## src/rtl/panel_ctl.sv

```systemverilog
// PDP-6 console front-panel controller: Avalon-MM register block driving keys and
// switches, debouncing external panel switches, and returning lamps through a snapshot shadow.
module panel_ctl #(
  parameter int NKEYS     = 16,
  parameter int NSW       = 16,
  parameter int NEXT      = 4,
  parameter int NLAMP     = 8,
  parameter int PULSE_LEN = 1000,
  parameter int DB_CYCLES = 50000
) (
  input  logic                  clk,
  input  logic                  reset,
  input  logic [5:0]            s_address,
  input  logic                  s_write,
  input  logic                  s_read,
  input  logic [31:0]           s_writedata,
  output logic [31:0]           s_readdata,
  output logic                  s_waitrequest,
  output logic                  s_irq,
  output logic [NKEYS-1:0]      keys,
  output logic [NSW-1:0]        sw,
  input  logic [NEXT-1:0]       ext,
  output logic [NEXT-1:0]       ext_db,
  input  logic [NLAMP*32-1:0]   lamps
);

  localparam logic [15:0] PULSE_VAL = 16'(PULSE_LEN);
  localparam logic [19:0] DB_VAL    = 20'(DB_CYCLES);

  typedef enum logic {RD_IDLE, RD_DATA} rd_state_t;

  rd_state_t        state_q, state_d;
  logic             rd_start;
  logic [31:0]      rdata_q, rdata_d, rd_val;
  logic [NSW-1:0]   sw_q, sw_d;
  logic             irq_q, irq_d;
  logic [31:0]      shadow_q [NLAMP];
  logic             snap;
  logic             wr_key_set, wr_key_clr, wr_sw_set, wr_sw_clr, wr_pulse, wr_ext, wr_snap;
  logic [NKEYS-1:0] set_req, eff_set, clr_req;
  logic [NEXT-1:0]  db_change;
  logic             unused_wdata;

  assign wr_key_set = s_write && (s_address == 6'd0);
  assign wr_key_clr = s_write && (s_address == 6'd1);
  assign wr_sw_set  = s_write && (s_address == 6'd2);
  assign wr_sw_clr  = s_write && (s_address == 6'd3);
  assign wr_pulse   = s_write && (s_address == 6'd4);
  assign wr_ext     = s_write && (s_address == 6'd5);
  assign wr_snap    = s_write && (s_address == 6'd6);

  assign set_req      = (wr_key_set || wr_pulse) ? s_writedata[NKEYS-1:0] : '0;
  assign clr_req      = wr_key_clr ? s_writedata[NKEYS-1:0] : '0;
  assign unused_wdata = ^s_writedata;

  // Rocker pairs: the odd key of a pair wins when both are requested together.
  genvar gi;
  generate
    for (gi = 0; gi < NKEYS / 2; gi++) begin : g_pair
      assign eff_set[2*gi+1] = set_req[2*gi+1];
      assign eff_set[2*gi]   = set_req[2*gi] & ~set_req[2*gi+1];
    end

    for (gi = 0; gi < NKEYS; gi++) begin : g_key
      logic        key_q, key_d;
      logic [15:0] cnt_q, cnt_d;

      always_comb begin
        key_d = key_q;
        cnt_d = cnt_q;
        if (eff_set[gi]) begin
          key_d = 1'b1;
          cnt_d = wr_pulse ? PULSE_VAL : 16'd0;
        end else if (eff_set[gi ^ 1] || clr_req[gi]) begin
          key_d = 1'b0;
          cnt_d = 16'd0;
        end else if (cnt_q != 16'd0) begin
          cnt_d = cnt_q - 16'd1;
          if (cnt_q == 16'd1) key_d = 1'b0;
        end
      end

      always_ff @(posedge clk or negedge reset) begin
        if (!reset) begin
          key_q <= 1'b0;
          cnt_q <= 16'd0;
        end else begin
          key_q <= key_d;
          cnt_q <= cnt_d;
        end
      end

      assign keys[gi] = key_q;
    end

    for (gi = 0; gi < NEXT; gi++) begin : g_ext
      logic        s1_q, s2_q, prev_q, db_q, db_d;
      logic [19:0] cnt_q, cnt_d;

      // Counter saturates at DB_VAL; ext_db follows in the same edge the count is reached.
      always_comb begin
        cnt_d = cnt_q;
        if (s2_q != prev_q)      cnt_d = 20'd0;
        else if (cnt_q != DB_VAL) cnt_d = cnt_q + 20'd1;
        db_d = (cnt_d == DB_VAL) ? s2_q : db_q;
      end

      always_ff @(posedge clk or negedge reset) begin
        if (!reset) begin
          s1_q   <= 1'b0;
          s2_q   <= 1'b0;
          prev_q <= 1'b0;
          db_q   <= 1'b0;
          cnt_q  <= 20'd0;
        end else begin
          s1_q   <= ext[gi];
          s2_q   <= s1_q;
          prev_q <= s2_q;
          db_q   <= db_d;
          cnt_q  <= cnt_d;
        end
      end

      assign ext_db[gi]    = db_q;
      assign db_change[gi] = db_d ^ db_q;
    end
  endgenerate

  always_comb begin
    rd_val = '0;
    case (s_address)
      6'd0: rd_val[NKEYS-1:0] = keys;
      6'd2: rd_val[NSW-1:0]   = sw_q;
      6'd5: begin
        rd_val[NEXT-1:0] = ext_db;
        rd_val[31]       = irq_q;
      end
      default: ;
    endcase
    // Address 8 returns the live word 0, which is what the snapshot taken this cycle will hold.
    for (int k = 0; k < NLAMP; k++) begin
      if (s_address == 6'(8 + k)) rd_val = (k == 0) ? lamps[31:0] : shadow_q[k];
    end
  end

  always_comb begin
    state_d       = state_q;
    rd_start      = 1'b0;
    rdata_d       = rdata_q;
    case (state_q)
      RD_IDLE: if (s_read && !s_write) begin
        rd_start = 1'b1;
        state_d  = RD_DATA;
      end
      RD_DATA: state_d = RD_IDLE;
      default: state_d = RD_IDLE;
    endcase
    if (rd_start) rdata_d = rd_val;
    s_waitrequest = rd_start;

    sw_d = sw_q;
    if (wr_sw_set) sw_d = sw_d | s_writedata[NSW-1:0];
    if (wr_sw_clr) sw_d = sw_d & ~s_writedata[NSW-1:0];

    irq_d = irq_q;
    if (wr_ext)      irq_d = 1'b0;
    if (|db_change)  irq_d = 1'b1;

    snap = wr_snap || (rd_start && (s_address == 6'd8));
  end

  always_ff @(posedge clk or negedge reset) begin
    if (!reset) begin
      state_q <= RD_IDLE;
      rdata_q <= 32'd0;
      sw_q    <= '0;
      irq_q   <= 1'b0;
      for (int k = 0; k < NLAMP; k++) shadow_q[k] <= 32'd0;
    end else begin
      state_q <= state_d;
      rdata_q <= rdata_d;
      sw_q    <= sw_d;
      irq_q   <= irq_d;
      if (snap) begin
        for (int k = 0; k < NLAMP; k++) shadow_q[k] <= lamps[32*k +: 32];
      end
    end
  end

  assign s_readdata = rdata_q;
  assign sw         = sw_q;
  assign s_irq      = irq_q;

endmodule

```

## config.mk

```make
export PLATFORM = asap7
export DESIGN_NAME = panel_ctl
export DESIGN_NICKNAME = d
export VERILOG_FILES = /design/src/rtl/panel_ctl.sv
export SDC_FILE = /design/constraint.sdc
export NUM_CORES = 1
export LEC_CHECK = 0
export BUFFER_PORTS_ARGS = -buffer_cell BUFx2_ASAP7_75t_R
export CELL_PAD_IN_SITES_DETAIL_PLACEMENT = 0
export CELL_PAD_IN_SITES_GLOBAL_PLACEMENT = 1
export CORE_MARGIN = 0.75
export CORE_UTILIZATION = 50
export CORNER = TC
export DETAILED_ROUTE_END_ITERATION = 6
export PLACE_DENSITY = 0.83
export SYNTH_ARGS = -nofsm -noshare
export SYNTH_HDL_FRONTEND = slang
export SYNTH_SLANG_ARGS = --single-unit
```

## constraint.sdc

```tcl
# times in ps, capacitances in fF
create_clock -name clk -period 780 [get_ports clk]
set_input_delay 78 -clock clk [delete_from_list [all_inputs] [get_ports clk]]
set_output_delay 78 -clock clk [all_outputs]
set_load 1 [all_outputs]
```

Word-level counts from Yosys, hierarchy flattened
Index checks and enable logic that the tools add are counted.
{"block": "op_classes", "addsub": 20, "n_eq_ne": 42, "n_mux": 145, "n_bitwise": 24, "n_reduce_logical": 95}
{"op": "$mux W16", "n": 52}
{"op": "$eq A16 B1 Y1 const B", "n": 16}
{"op": "$mux W32", "n": 8}
{"op": "$reduce_bool A16 Y1", "n": 16}
{"op": "$sub A16 B1 Y16 const B", "n": 16}
{"op": "$mux W20", "n": 8}
{"op": "$reduce_bool A3 Y1", "n": 32}
{"op": "$add A20 B1 Y20 const B", "n": 4}
{"op": "$eq A20 B16 Y1 const B", "n": 4}
{"op": "$ne A20 B16 Y1 const B", "n": 4}
{"op": "$mux W1", "n": 73}
{"op": "$eq A6 B4 Y1 const B", "n": 8}
{"op": "$reduce_and A2 Y1", "n": 16}
{"op": "$pmux W12 S2", "n": 1}
{"op": "$eq A6 B3 Y1 const B", "n": 3}
{"op": "$logic_or A1 B1 Y1", "n": 18}
{"op": "$and A16 B16 Y16", "n": 1}
{"op": "$not A16 Y16", "n": 1}
{"op": "$or A16 B16 Y16", "n": 1}
{"op": "$eq A6 B2 Y1 const B", "n": 2}
{"op": "$pmux W4 S3", "n": 1}
{"op": "$mux W10", "n": 1}
{"op": "$logic_and A1 B1 Y1", "n": 9}
{"op": "$not A1 Y1", "n": 9}
{"op": "other kinds (9)", "n": 22}
{"block": "word_totals", "register_bits": 642, "input_bits": 302, "output_inout_bits": 70, "wordCells": 389}

Depth between registers and ports, before layout
Gate-level depths: netlist (run 1).
{"block": "logic_depth", "ltp_word": 10, "mapped_depth": 10, "mapped_depth_nobuf": 7}

Least setup slack after synthesis (run 1)
No wires, ideal clock.
{"block": "synth_path", "kind": "register -> register", "from": "reg g_ext[3].cnt_q[0]", "to": "reg irq_q (netlist: s_irq)", "arrival_ps": 364.0, "required_ps": 761.2, "path_slack_ps": 397.2, "path_stages_with_launch": 9, "cell_sequence": "DFFASRHQNx1 > OR5x1 > BUFx2 > OR3x1 > XNOR2x2 > AND4x1 > AND5x1 > AND4x1 > OR4x1"}
{"block": "synth_between", "elab_chain_len": 8}
{"element": "from (decl)", "line_no": "98", "source": "logic [19:0] cnt_q, cnt_d;"}
{"element": "from (signal assigned)", "line_no": "120", "source": "cnt_q <= cnt_d;"}
{"element": "$add A20 B1 Y20 or $ne A20 B16 Y1 (tied branches)", "line_no": "104", "source": "else if (cnt_q != DB_VAL) cnt_d = cnt_q + 20'd1;"}
{"element": "$mux W20 (*)", "line_no": "104"}
{"element": "$mux W20 (*)", "line_no": "103", "source": "if (s2_q != prev_q) cnt_d = 20'd0;"}
{"element": "$eq A20 B16 Y1 (*)", "line_no": "105", "source": "db_d = (cnt_d == DB_VAL) ? s2_q : db_q;"}
{"element": "$mux W1 (*)", "line_no": "105"}
{"element": "$xor A1 B1 Y1 (*)", "line_no": "125", "source": "assign db_change[gi] = db_d ^ db_q;"}
{"element": "$reduce_or A4 Y1 (*)", "line_no": "167", "source": "if (|db_change) irq_d = 1'b1;"}
{"element": "$mux W1 or $reduce_bool A2 Y1 (tied branches)"}
{"element": "to (signal assigned)", "line_no": "183", "source": "irq_q <= irq_d;"}
{"element": "to (decl)", "line_no": "36", "source": "logic irq_q, irq_d;"}
Every way passes the cells marked *; elsewhere a longest branch is shown, timed or not.
A chain may end at the register's enable or synchronous reset.

Worst setup path in the final report (run 1)
Ends and elaborated chain as after synthesis.

==> results of run 1 <==
## sequential cells by signal (all words and copies together) (netlist names), 4 cells and up
| register | flops |
|---|---|
| g_ext.prev_q | 4 |
| g_ext.s1_q | 4 |
| g_ext.cnt_q | 80 |
| g_ext.db_q | 4 |
| s_readdata | 32 |
| sw | 16 |
| g_key.key_q | 16 |
| shadow_q | 224 |
| g_ext.s2_q | 4 |
| g_key.cnt_q | 256 |
## report_power, final
part	leakage, nW	internal, mW	switching (mW)
combinational	251	0.560	0.330
sequential	112	1.22	0.276
clock	21.5	0.360	0.346
## kinds of logic after synthesis
family	synth area share, %
compound gates	18.8
xor+xnor	4.80
buf+inv	4.32
flops	50.6
other cells	0.00909
simple gates	21.5
## cells in the mapped netlist, drive strengths merged, types with 98 or more instances
| master | instances | area [um2] |
|---|---|---|
| OA21 | 193 | 19.7 |
| AND2 | 199 | 17.4 |
| INV | 198 | 8.66 |
| NAND2 | 100 | 8.75 |
| NOR2 | 303 | 26.5 |
| AND4 | 98 | 10.0 |
| XNOR2 | 121 | 19.4 |
| AOI21 | 106 | 12.4 |
| BUF | 163 | 12.1 |
| AO21 | 314 | 27.5 |
| AND3 | 201 | 17.6 |
| DFFASRHQN | 642 | 243 |
## cell type report
| cell class | instances | area (um2) | share of cell area, % |
|---|---|---|---|
| flip-flops and latches | 642 | 243 | 43.1 |
| multi-input cells | 2094 | 217 | 38.4 |
| repair buffers | 587 | 45.5 | 8.06 |
| tie cells | 642 | 28.1 | 4.97 |
| clock buffers | 51 | 13.2 | 2.33 |
| inverters | 198 | 8.68 | 1.53 |
| well taps | 286 | 8.34 | 1.48 |
| clock inverters | 11 | 1.17 | 0.206 |
## what timing repair did
action | 4_1_cts | 5_1_grt
endpoints found under the hold margin | 195 | 24
setup buffers | 0 | 0
hold buffers | 179 | 24
## per-stage QoR
stage,hold WS [ps],instances
after floorplan,46.6,3739
after global placement,47.3,4243
after global routing,0.0885,4511
after CTS,0.0133,4484
final,3.00,4511
after detailed placement,47.7,4243
## layer usage
metal,track usage [%],vias to the layer above,wire length (um)
M4,3.59,344,1400
M1,-,12400,-
M7,0,-,0
M6,0,2,4
M3,24.7,2317,5480
M5,3.25,10,470
M2,30.9,19600,4090
## path summary, 6_finish.rpt
path,from,end,cells past startpoint
setup / recovery,g_ext[3].cnt_q[0],s_irq,7
hold / removal,reset,g_key[11].cnt_q[15],2
setup reg to reg,g_ext[3].cnt_q[0],s_irq,7
hold reg to reg,g_ext[2].s1_q,g_ext[2].s2_q,1
max in group asynchronous,reset,shadow_q[122],4
min in group clk,lamps[137],shadow_q[105],2
## layout by cell type, fill, tap and decap left out, types with 4 or more instances in the layout
| master | instances |
|---|---|
| INVx1 | 197 |
| OA222x2 | 41 |
| DFFASRHQNx1 | 642 |
| AO21x1 | 314 |
| OAI22x1 | 5 |
| BUFx10 | 8 |
| OR2x2 | 47 |
| BUFx8 | 11 |
| TIEHIx1 | 642 |
| NAND2x1 | 100 |
| AND5x1 | 50 |
| AND4x1 | 98 |
| AND2x2 | 199 |
| AO32x1 | 37 |
| OR4x1 | 33 |
| OA211x2 | 33 |
| XNOR2x2 | 121 |
| INVx3 | 7 |
| BUFx16f | 32 |
| OA22x2 | 37 |
| NOR3x1 | 15 |
| OAI21x1 | 24 |
| NOR2x1 | 303 |
| AND3x1 | 201 |
| BUFx6f | 6 |
| AOI22x1 | 23 |
| OR3x1 | 54 |
| BUFx24 | 4 |
| AOI21x1 | 106 |
| BUFx3 | 15 |
| XOR2x2 | 23 |
| OA21x2 | 193 |
| BUFx2 | 562 |
| NAND3x1 | 11 |
| AOI211x1 | 7 |
| OR5x1 | 9 |
## critical path, delay by kind of cell (launching register included)
family,cells,cell delay (ps)
xor+xnor,1,35
simple gates,6,303
flops,1,81
==> impl_metrics.tcl, run 1 <==
set metrics [dict create \
    drcViolationCount 0 \
    drt-initial-drc-count 1081 \
    wl_per_cell_um 2.54 \
    nFillCells 5089 \
    max_slew_margin_pct 4.55 \
    dieArea_um2 1060 \
    netlist_area_um2 481 \
    viasPerCell 7.69 \
    crit_type "reg2reg" \
    irDropWorstVdd_uv 2250 \
    ctsLongestPathBuffers 3 \
    setup_slack_ps 337 \
    pre_cts_ws_ps 290 \
    power_mw 3.10 \
    grt_pass1_vias 29900 \
    placed_area_um2 535 \
    ant_nets 0 \
    cts_buffers 37 \
    end_kind "flop" \
    fin_tns_setup_ps 0 \
    maxCapViolCount 0 \
    cts_resized 0 \
    status "finished, final reports clean" \
    wirelength_um 11500 \
    setup_viol 0 \
    clock_latency_ps 96 \
    grt_pass1_wl_um 17100 \
    grt-ovfl-total 0 \
    leakagePower_nw 385 \
    start_util_pct 50.4 \
    ys_seq_area_share_pct 50.6 \
    core_area_um2 954 \
    die_h_um 32.5 \
    period_needed_ps 443 \
    io_buffers 355 \
    via_count 34700 \
    synth_ff_type "DFFASRHQNx1" \
    postSynthAreaPerCell_um2 0.155 \
    rsz0062_at_grt "no" \
    drt_pass1_iterations 4 \
    syn_inst 3098 \
    synth-seq-cells 642 \
    path_clk_slew_ps 16 \
    crit_path_max_incr_delay_ps 93 \
    io-pin-count 372 \
    crit_path_top_delay_cell "OR5x1" \
    dp.final_hpwl_um 8030 \
    worst_pin_slew_ps 305 \
    hold_viol_final 0 \
    die_x_um 32.5 \
    powerDensity_nw_per_um2 5480 \
    layout-drive-gt1-share_pct 32.0 \
    ys_async_sr_fraction_pct 100 \
    area_delta_synth_final_pct 17.5 \
    synth_cell_types 37 \
    grt_start_max_net_pins 129 \
    crit_arrival_ps 519 \
    hold_class "in2async" \
    crit_top_cell "OR3x1" \
    root_buffer "BUFx8" \
    cts.sinks 642 \
    crit_required_ps 855 \
    yosys_warnings 1 \
    antenna_cells 0 \
    cts_tree "built" \
    place.gp.congestion 0.570 \
    fin_util_pct 59.2 \
    grt_usage_pct 12.7 \
    rows 114 \
    crit_fanout 13 \
    slew_violations 0 \
    final_nets 4504 \
    finClkSkew_ps 10.8 \
    design_area_um2 565 \
    period_share_pct 56.9 \
    path_cells "OR5x1 -> OR3x1 -> OR3x1 -> XNOR2x2 -> AND5x1 -> AND4x1 -> OR4x1" \
    htreeDepth 2 \
    r2r_slack_ps 337 \
    startpoint_type "flop" \
    fmax_ghz 2.26 \
]
(Power assumes the default switching activity.)
==> run 2: changes to the inputs <==
Settings changed: ABC_AREA set to 1, CORE_UTILIZATION 50 to 49.
Clock period 780 ps to 450 ps, I/O delays scaled along.
==> run 2 against run 1 <==
Non-clock buffer count grew 563. Total power grew 89%. First-iteration DRC count shrank 14%. Maximum frequency grew 14%. Hold slack gained 2.7 ps. Sequential share of layout area shrank 4.6 points. Utilization grew 2.6 points. Routed wire length grew 11%. Clock power grew 86%. Count of clock-buffer cells in the layout grew 6. Combinational power grew 120%. Cell area grew 12%. Critical path type unchanged.
==> impl_metrics.tcl, run 2 <==
set metrics [dict create \
    period_share_pct 86.7 \
    grt-ovfl-total 0 \
    worst_pin_slew_ps 251 \
    yosysTopAreaCell "DFFASRHQNx1" \
    worstHoldPathCells 4 \
    viasPerCell 7.15 \
    hold_viol_final 0 \
    dp.final_hpwl_um 8830 \
    drt-initial-drc-count 933 \
    place.gp.congestion 0.572 \
    layout-drive-gt1-share_pct 33.7 \
    grtUsagem3_pct 26.8 \
    max_slew_margin_pct 21.5 \
    clock_latency_ps 99 \
    layout_common_cells "BUFx2, DFFASRHQNx1, TIEHIx1, NOR2x1, INVx1" \
    maxCapViolCount 0 \
    syn_inst 3515 \
    startpoint_type "flop" \
    cts_tree "built" \
    drt_pass1_iterations 4 \
    via_count 39400 \
    ant_nets 0 \
    cts_hold_buffers 728 \
    grt_pass1_wl_um 19200 \
    yosysMostFrequentCell "DFFASRHQNx1" \
    area_delta_synth_final_pct 25.2 \
    p_sw_share_pct 31.9 \
    ys_seq_area_share_pct 48.2 \
    intPower_mw 3.98 \
    synth-seq-cells 642 \
    grt_start_max_net_pins 111 \
    setup_viol 0 \
    crit_arrival_ps 464 \
    grt_pass1_vias 35400 \
    pwr-share-clk_pct 22.4 \
    crit_fanout 8 \
    hold_class "in2reg" \
    nFillCells 5232 \
    fin_tns_setup_ps 0 \
    synth_ff_type "DFFASRHQNx1" \
    wl_per_cell_um 2.31 \
    yosys_warnings 1 \
    ys_async_sr_fraction_pct 100 \
    drcViolationCount 0 \
    cts_buffers 37 \
    r2r_slack_ps 60 \
    die_x_um 33.6 \
    core_area_um2 1020 \
    p_seq_share_pct 43.7 \
    timing.rr.start "g_ext[0].cnt_q[0]" \
    crit_required_ps 524 \
    finClkSkew_ps 10.0 \
    stdcell_count 5516 \
    gr-max-usage-layer "M2" \
    synth_area_leaders "DFFASRHQNx1, NOR2x1, AO21x1, INVx1, NAND2x1" \
    period_needed_ps 390 \
    combPwrFrac_pct 33.9 \
    yosys.area.top_type_share_pct 48.2 \
    final_nets 5493 \
    p_switching_mw 1.87 \
    postSynthAreaPerCell_um2 0.144 \
    path_clk_slew_ps 17 \
    irDropWorstVdd_uv 5680 \
    ctsLongestPathBuffers 3 \
    slew_violations 0 \
    top_regs "g_key.cnt_q x256, shadow_q x224, g_ext.cnt_q x80" \
    cts.sinks 642 \
    synthTopCellsByCount "DFFASRHQNx1, NOR2x1, INVx1" \
    root_buffer "BUFx8" \
    rsz0062_at_grt "no" \
    largest_reg_flops 256 \
    dieArea_um2 1130 \
    crit_type "reg2reg" \
    status "finished, final reports clean" \
    netlist_area_um2 505 \
    grt_usage_pct 13.3 \
    die_h_um 33.6 \
    reg2reg_depth 11 \
    rows 118 \
    wirelength_um 12700 \
    dp_cells 4710 \
    fmax_ghz 2.56 \
    timing.rr.end "s_irq" \
    grtUsagem2_pct 33.1 \
    io-pin-count 372 \
    htreeDepth 2 \
    final_common_cell "BUFx2" \
    cts_setup_buffers 0 \
    start_util_pct 49.5 \
    synth_cell_types 43 \
    grtUsagem4_pct 3.31 \
    leakagePower_nw 447 \
    top_register "g_key.cnt_q" \
    io_buffers 355 \
    end_kind "flop" \
    powerDensity_nw_per_um2 9240 \
    whs_endpoint "shadow_q[82]" \
    antenna_cells 0 \
    min_from "lamps[178]" \
]
## run 2: how the worst max path moves through the flow
stage | startpoint | end | cells past startpoint | slack [ps]
final | g_ext[0].cnt_q[0] | s_irq | 11 | 60
after detailed placement | s_address[0] | g_key[0].cnt_q[11] | 12 | 29
after global placement | s_address[0] | g_key[4].cnt_q[15] | 12 | 32
after CTS | g_ext[0].cnt_q[0] | s_irq | 11 | 60
after global routing | g_key[8].cnt_q[1] | g_key[8].cnt_q[15] | 13 | 42
after floorplan | g_key[8].cnt_q[1] | g_key[8].cnt_q[15] | 13 | 91
## run 2: kinds of logic after synthesis
logic type,synth area share [%]
DFF,48.2
other,0.00866
AOI/OAI and AO/OA,17.9
xor gates and xnor gates,2.44
buffers and inverters,6.11
and+or+nand+nor,25.3
## run 2: area by class of cell
cell class                 instances  area (um2)  area share (%)
multi-input combinational       2296         231            36.5
tie                              642        28.1            4.44
tap                              296        8.63            1.36
clock buffer                      57        14.8            2.34
timing repair buffer            1150        86.7            13.7
sequential                       642         243            38.5
inverter                         422        18.9            2.99
clock inverter                    11       0.977           0.154
## run 2: worst max-delay path: stages (launching register included)
cell and delay, ps:
DFFASRHQNx1 85, NOR2x2 34, NAND2x2 32, NOR2x2 35, NAND2x1 34, NOR2x1 18, OAI21x1 20, NAND3x1 14
NOR3x1 24, AND4x1 36, NOR2x1 17, NAND3x1 15
## run 2: per-layer routing
layer,vias to the layer above,part of all wire (%),routed length [um]
M7,-,0,0
M6,0,0.024,3
M5,6,2.6,333
M4,271,14,1820
M3,2918,49,6210
M2,21800,34,4370
M1,14400,-,-
## run 2: power groups by stage
stage	combinational, mW	clock [mW]	sequential [mW]
after floorplan	1.50	0	2.53
after global placement	1.72	0	2.58
after detailed placement	1.73	0	2.58
after CTS	1.97	1.32	2.55
after global routing	2.08	1.37	2.58
final	1.98	1.31	2.55
## run 2: stage by stage
| stage | total power, mW | utilization [%] | area [um2] | hold slack (ps) | setup WS, ps |
|---|---|---|---|---|---|
| floorplan | 4.03 | - | 533 | 23.8 | 91.4 |
| global placement | 4.29 | 55.1 | 563 | 50.5 | 32.0 |
| detailed placement | 4.31 | 55.1 | 563 | 50.6 | 28.7 |
| CTS | 5.83 | 61.8 | 632 | 0.0134 | 59.7 |
| global route | 6.03 | 61.9 | 632 | 0.0912 | 42.4 |
| finish | 5.85 | 61.9 | 632 | 5.72 | 59.9 |
==> run 3: changes to the inputs <==
--- a/config.mk
+++ b/config.mk
@@ -15,3 +15,3 @@
 export DETAILED_ROUTE_END_ITERATION = 6
-export PLACE_DENSITY = 0.83
+export PLACE_DENSITY_LB_ADDON = 0.1
 export SYNTH_ARGS = -nofsm -noshare
==> constraint.sdc (replaced) <==
# times in ps, capacitances in fF
create_clock -name clk -period 450 [get_ports clk]
set_input_delay 112.5 -clock clk [delete_from_list [all_inputs] [get_ports clk]]
set_output_delay 112.5 -clock clk [all_outputs]
set_load 1 [all_outputs]
==> run 3 against run 2 <==
First-iteration DRC count decreased by 2.8%. Final cell count down 12%. Critical path depth shrank 5. Count of clock-buffer cells in the layout shrank 6. Clock power about the same. Critical path type is now in2out. Largest cell class unchanged.
==> impl_metrics.tcl, run 3 (synthesis results as in run 2) <==
set metrics [dict create \
    status "finished, final reports clean" \
    via_count 36000 \
    power_mw 5.60 \
    dp.final_hpwl_um 9180 \
    crit_type "in2out" \
    crit_required_ps 338 \
    grt_pass1_vias 31300 \
    ant_nets 0 \
    design_area_um2 585 \
    drt_pass1_iterations 6 \
    wl_per_cell_um 2.53 \
    grt_pass1_wl_um 18000 \
    maxCapViolCount 0 \
    crit_arrival_ps 293 \
    viasPerCell 7.44 \
    setup_viol 0 \
    grt_start_max_net_pins 76 \
    worst_pin_slew_ps 197 \
    core_area_um2 1020 \
    final_nets 4815 \
    antenna_cells 0 \
    drcViolationCount 0 \
    setup_slack_ps 44.3 \
    irDropWorstVdd_uv 5050 \
    min_from "ext[3]" \
    hold_viol_final 0 \
    ctsLongestPathBuffers 3 \
    cp-startpoint "s_write" \
    top_register "g_key.cnt_q" \
    clock_latency_ps 102 \
    io-pin-count 372 \
    powerDensity_nw_per_um2 9580 \
    cts_tree "built" \
    m4_length_um 1570 \
    crit_path_top_delay_cell "AND3x1" \
    wl_m3_um 5690 \
    layout-drive-gt1-share_pct 23.8 \
    startpoint_type "input pin" \
    period_needed_ps 406 \
    cts_hold_buffers 0 \
    path_cells "BUFx2 -> INVx1 -> BUFx3 -> AND3x1 -> BUFx10 -> BUFx2" \
    start_util_pct 49.5 \
    cts_resized 0 \
    rsz0062_at_grt "no" \
    crit_fanout 34 \
    grt_usage_pct 12.8 \
    grt-ovfl-total 0 \
    finClkSkew_ps 11.4 \
    place.gp.congestion 0.579 \
    htreeDepth 2 \
    fmax_ghz 2.46 \
    die_h_um 33.6 \
    hold_slack_ps 12.2 \
    period_share_pct 90.2 \
    io_buffers 355 \
    root_buffer "BUFx8" \
    slew_violations 0 \
    crit_top_cell "BUFx2" \
    end_kind "primary output" \
    cts.sinks 642 \
    wl_m2_um 4610 \
    pre_cts_ws_ps 16.0 \
    cts_setup_buffers 0 \
    path_clk_slew_ps 17 \
    max_slew_margin_pct 38.5 \
    die_x_um 33.6 \
    drt-initial-drc-count 907 \
    placed_area_um2 569 \
    fin_tns_setup_ps 0 \
    leakagePower_nw 408 \
    timing.rr.start "g_ext[1].cnt_q[0]" \
    rows 118 \
    layout_common_cells "DFFASRHQNx1, TIEHIx1, NOR2x1, INVx1, BUFx2" \
    wirelength_um 12300 \
    dieArea_um2 1130 \
    top_regs "g_key.cnt_q x256, shadow_q x224, g_ext.cnt_q x80" \
    largest_reg_flops 256 \
    crit_path_max_incr_delay_ps 34 \
    cts_buffers 39 \
    hold_class "in2reg" \
    area_delta_synth_final_pct 15.7 \
]
run 3: stage by stage:
| step | utilization [%] | std cells |
|---|---|---|
| floorplan | - | 4156 |
| global placement | 55.6 | 4768 |
| detailed placement | 55.6 | 4768 |
| CTS | 57.2 | 4839 |
| global route | 57.2 | 4839 |
| finish | 57.2 | 4839 |
run 3: where the power goes:
group	internal (mW)	leakage, nW	switching, mW
clock network	0.674	23.8	0.637
logic	0.981	274	0.762
registers	2.13	110	0.417
total	3.79	408	1.82
run 3: layout make-up:
class | count | area [um2]
Tap cell | 296 | 8.63
Timing Repair Buffer | 470 | 38.5
Inverter | 422 | 18.9
Clock inverter | 20 | 2.19
Sequential cell | 642 | 243
Fill cell | 5742 | 437
Tie cell | 642 | 28.1
Clock buffer | 51 | 14.0
Multi-Input combinational cell | 2296 | 231
run 3: critical path: cells and delay by family:
kind / cells / cell delay [ps]
buffers and inverters: 5 / 127
AND/OR/NAND/NOR: 1 / 34
run 3: worst paths after layout:
path	endpoint	slack (ps)	cells past startpoint
max	s_waitrequest	44	6
min	g_ext[3].s1_q	12	1
max reg2reg	s_irq	53	11
min reg2reg	g_ext[3].s2_q	43	1
max in group asynchronous	shadow_q[152]	247	2
min in group asynchronous	g_key[4].cnt_q[14]	15	1
run 3: layer usage:
metal	vias up	track usage [%]	part of all wire (%)
M7	-	0	0.033
M6	2	0	0.0082
M5	10	2.75	3.1
M4	276	3.76	13
M3	2231	24.4	46
M2	20400	32.5	38
M1	13100	-	-
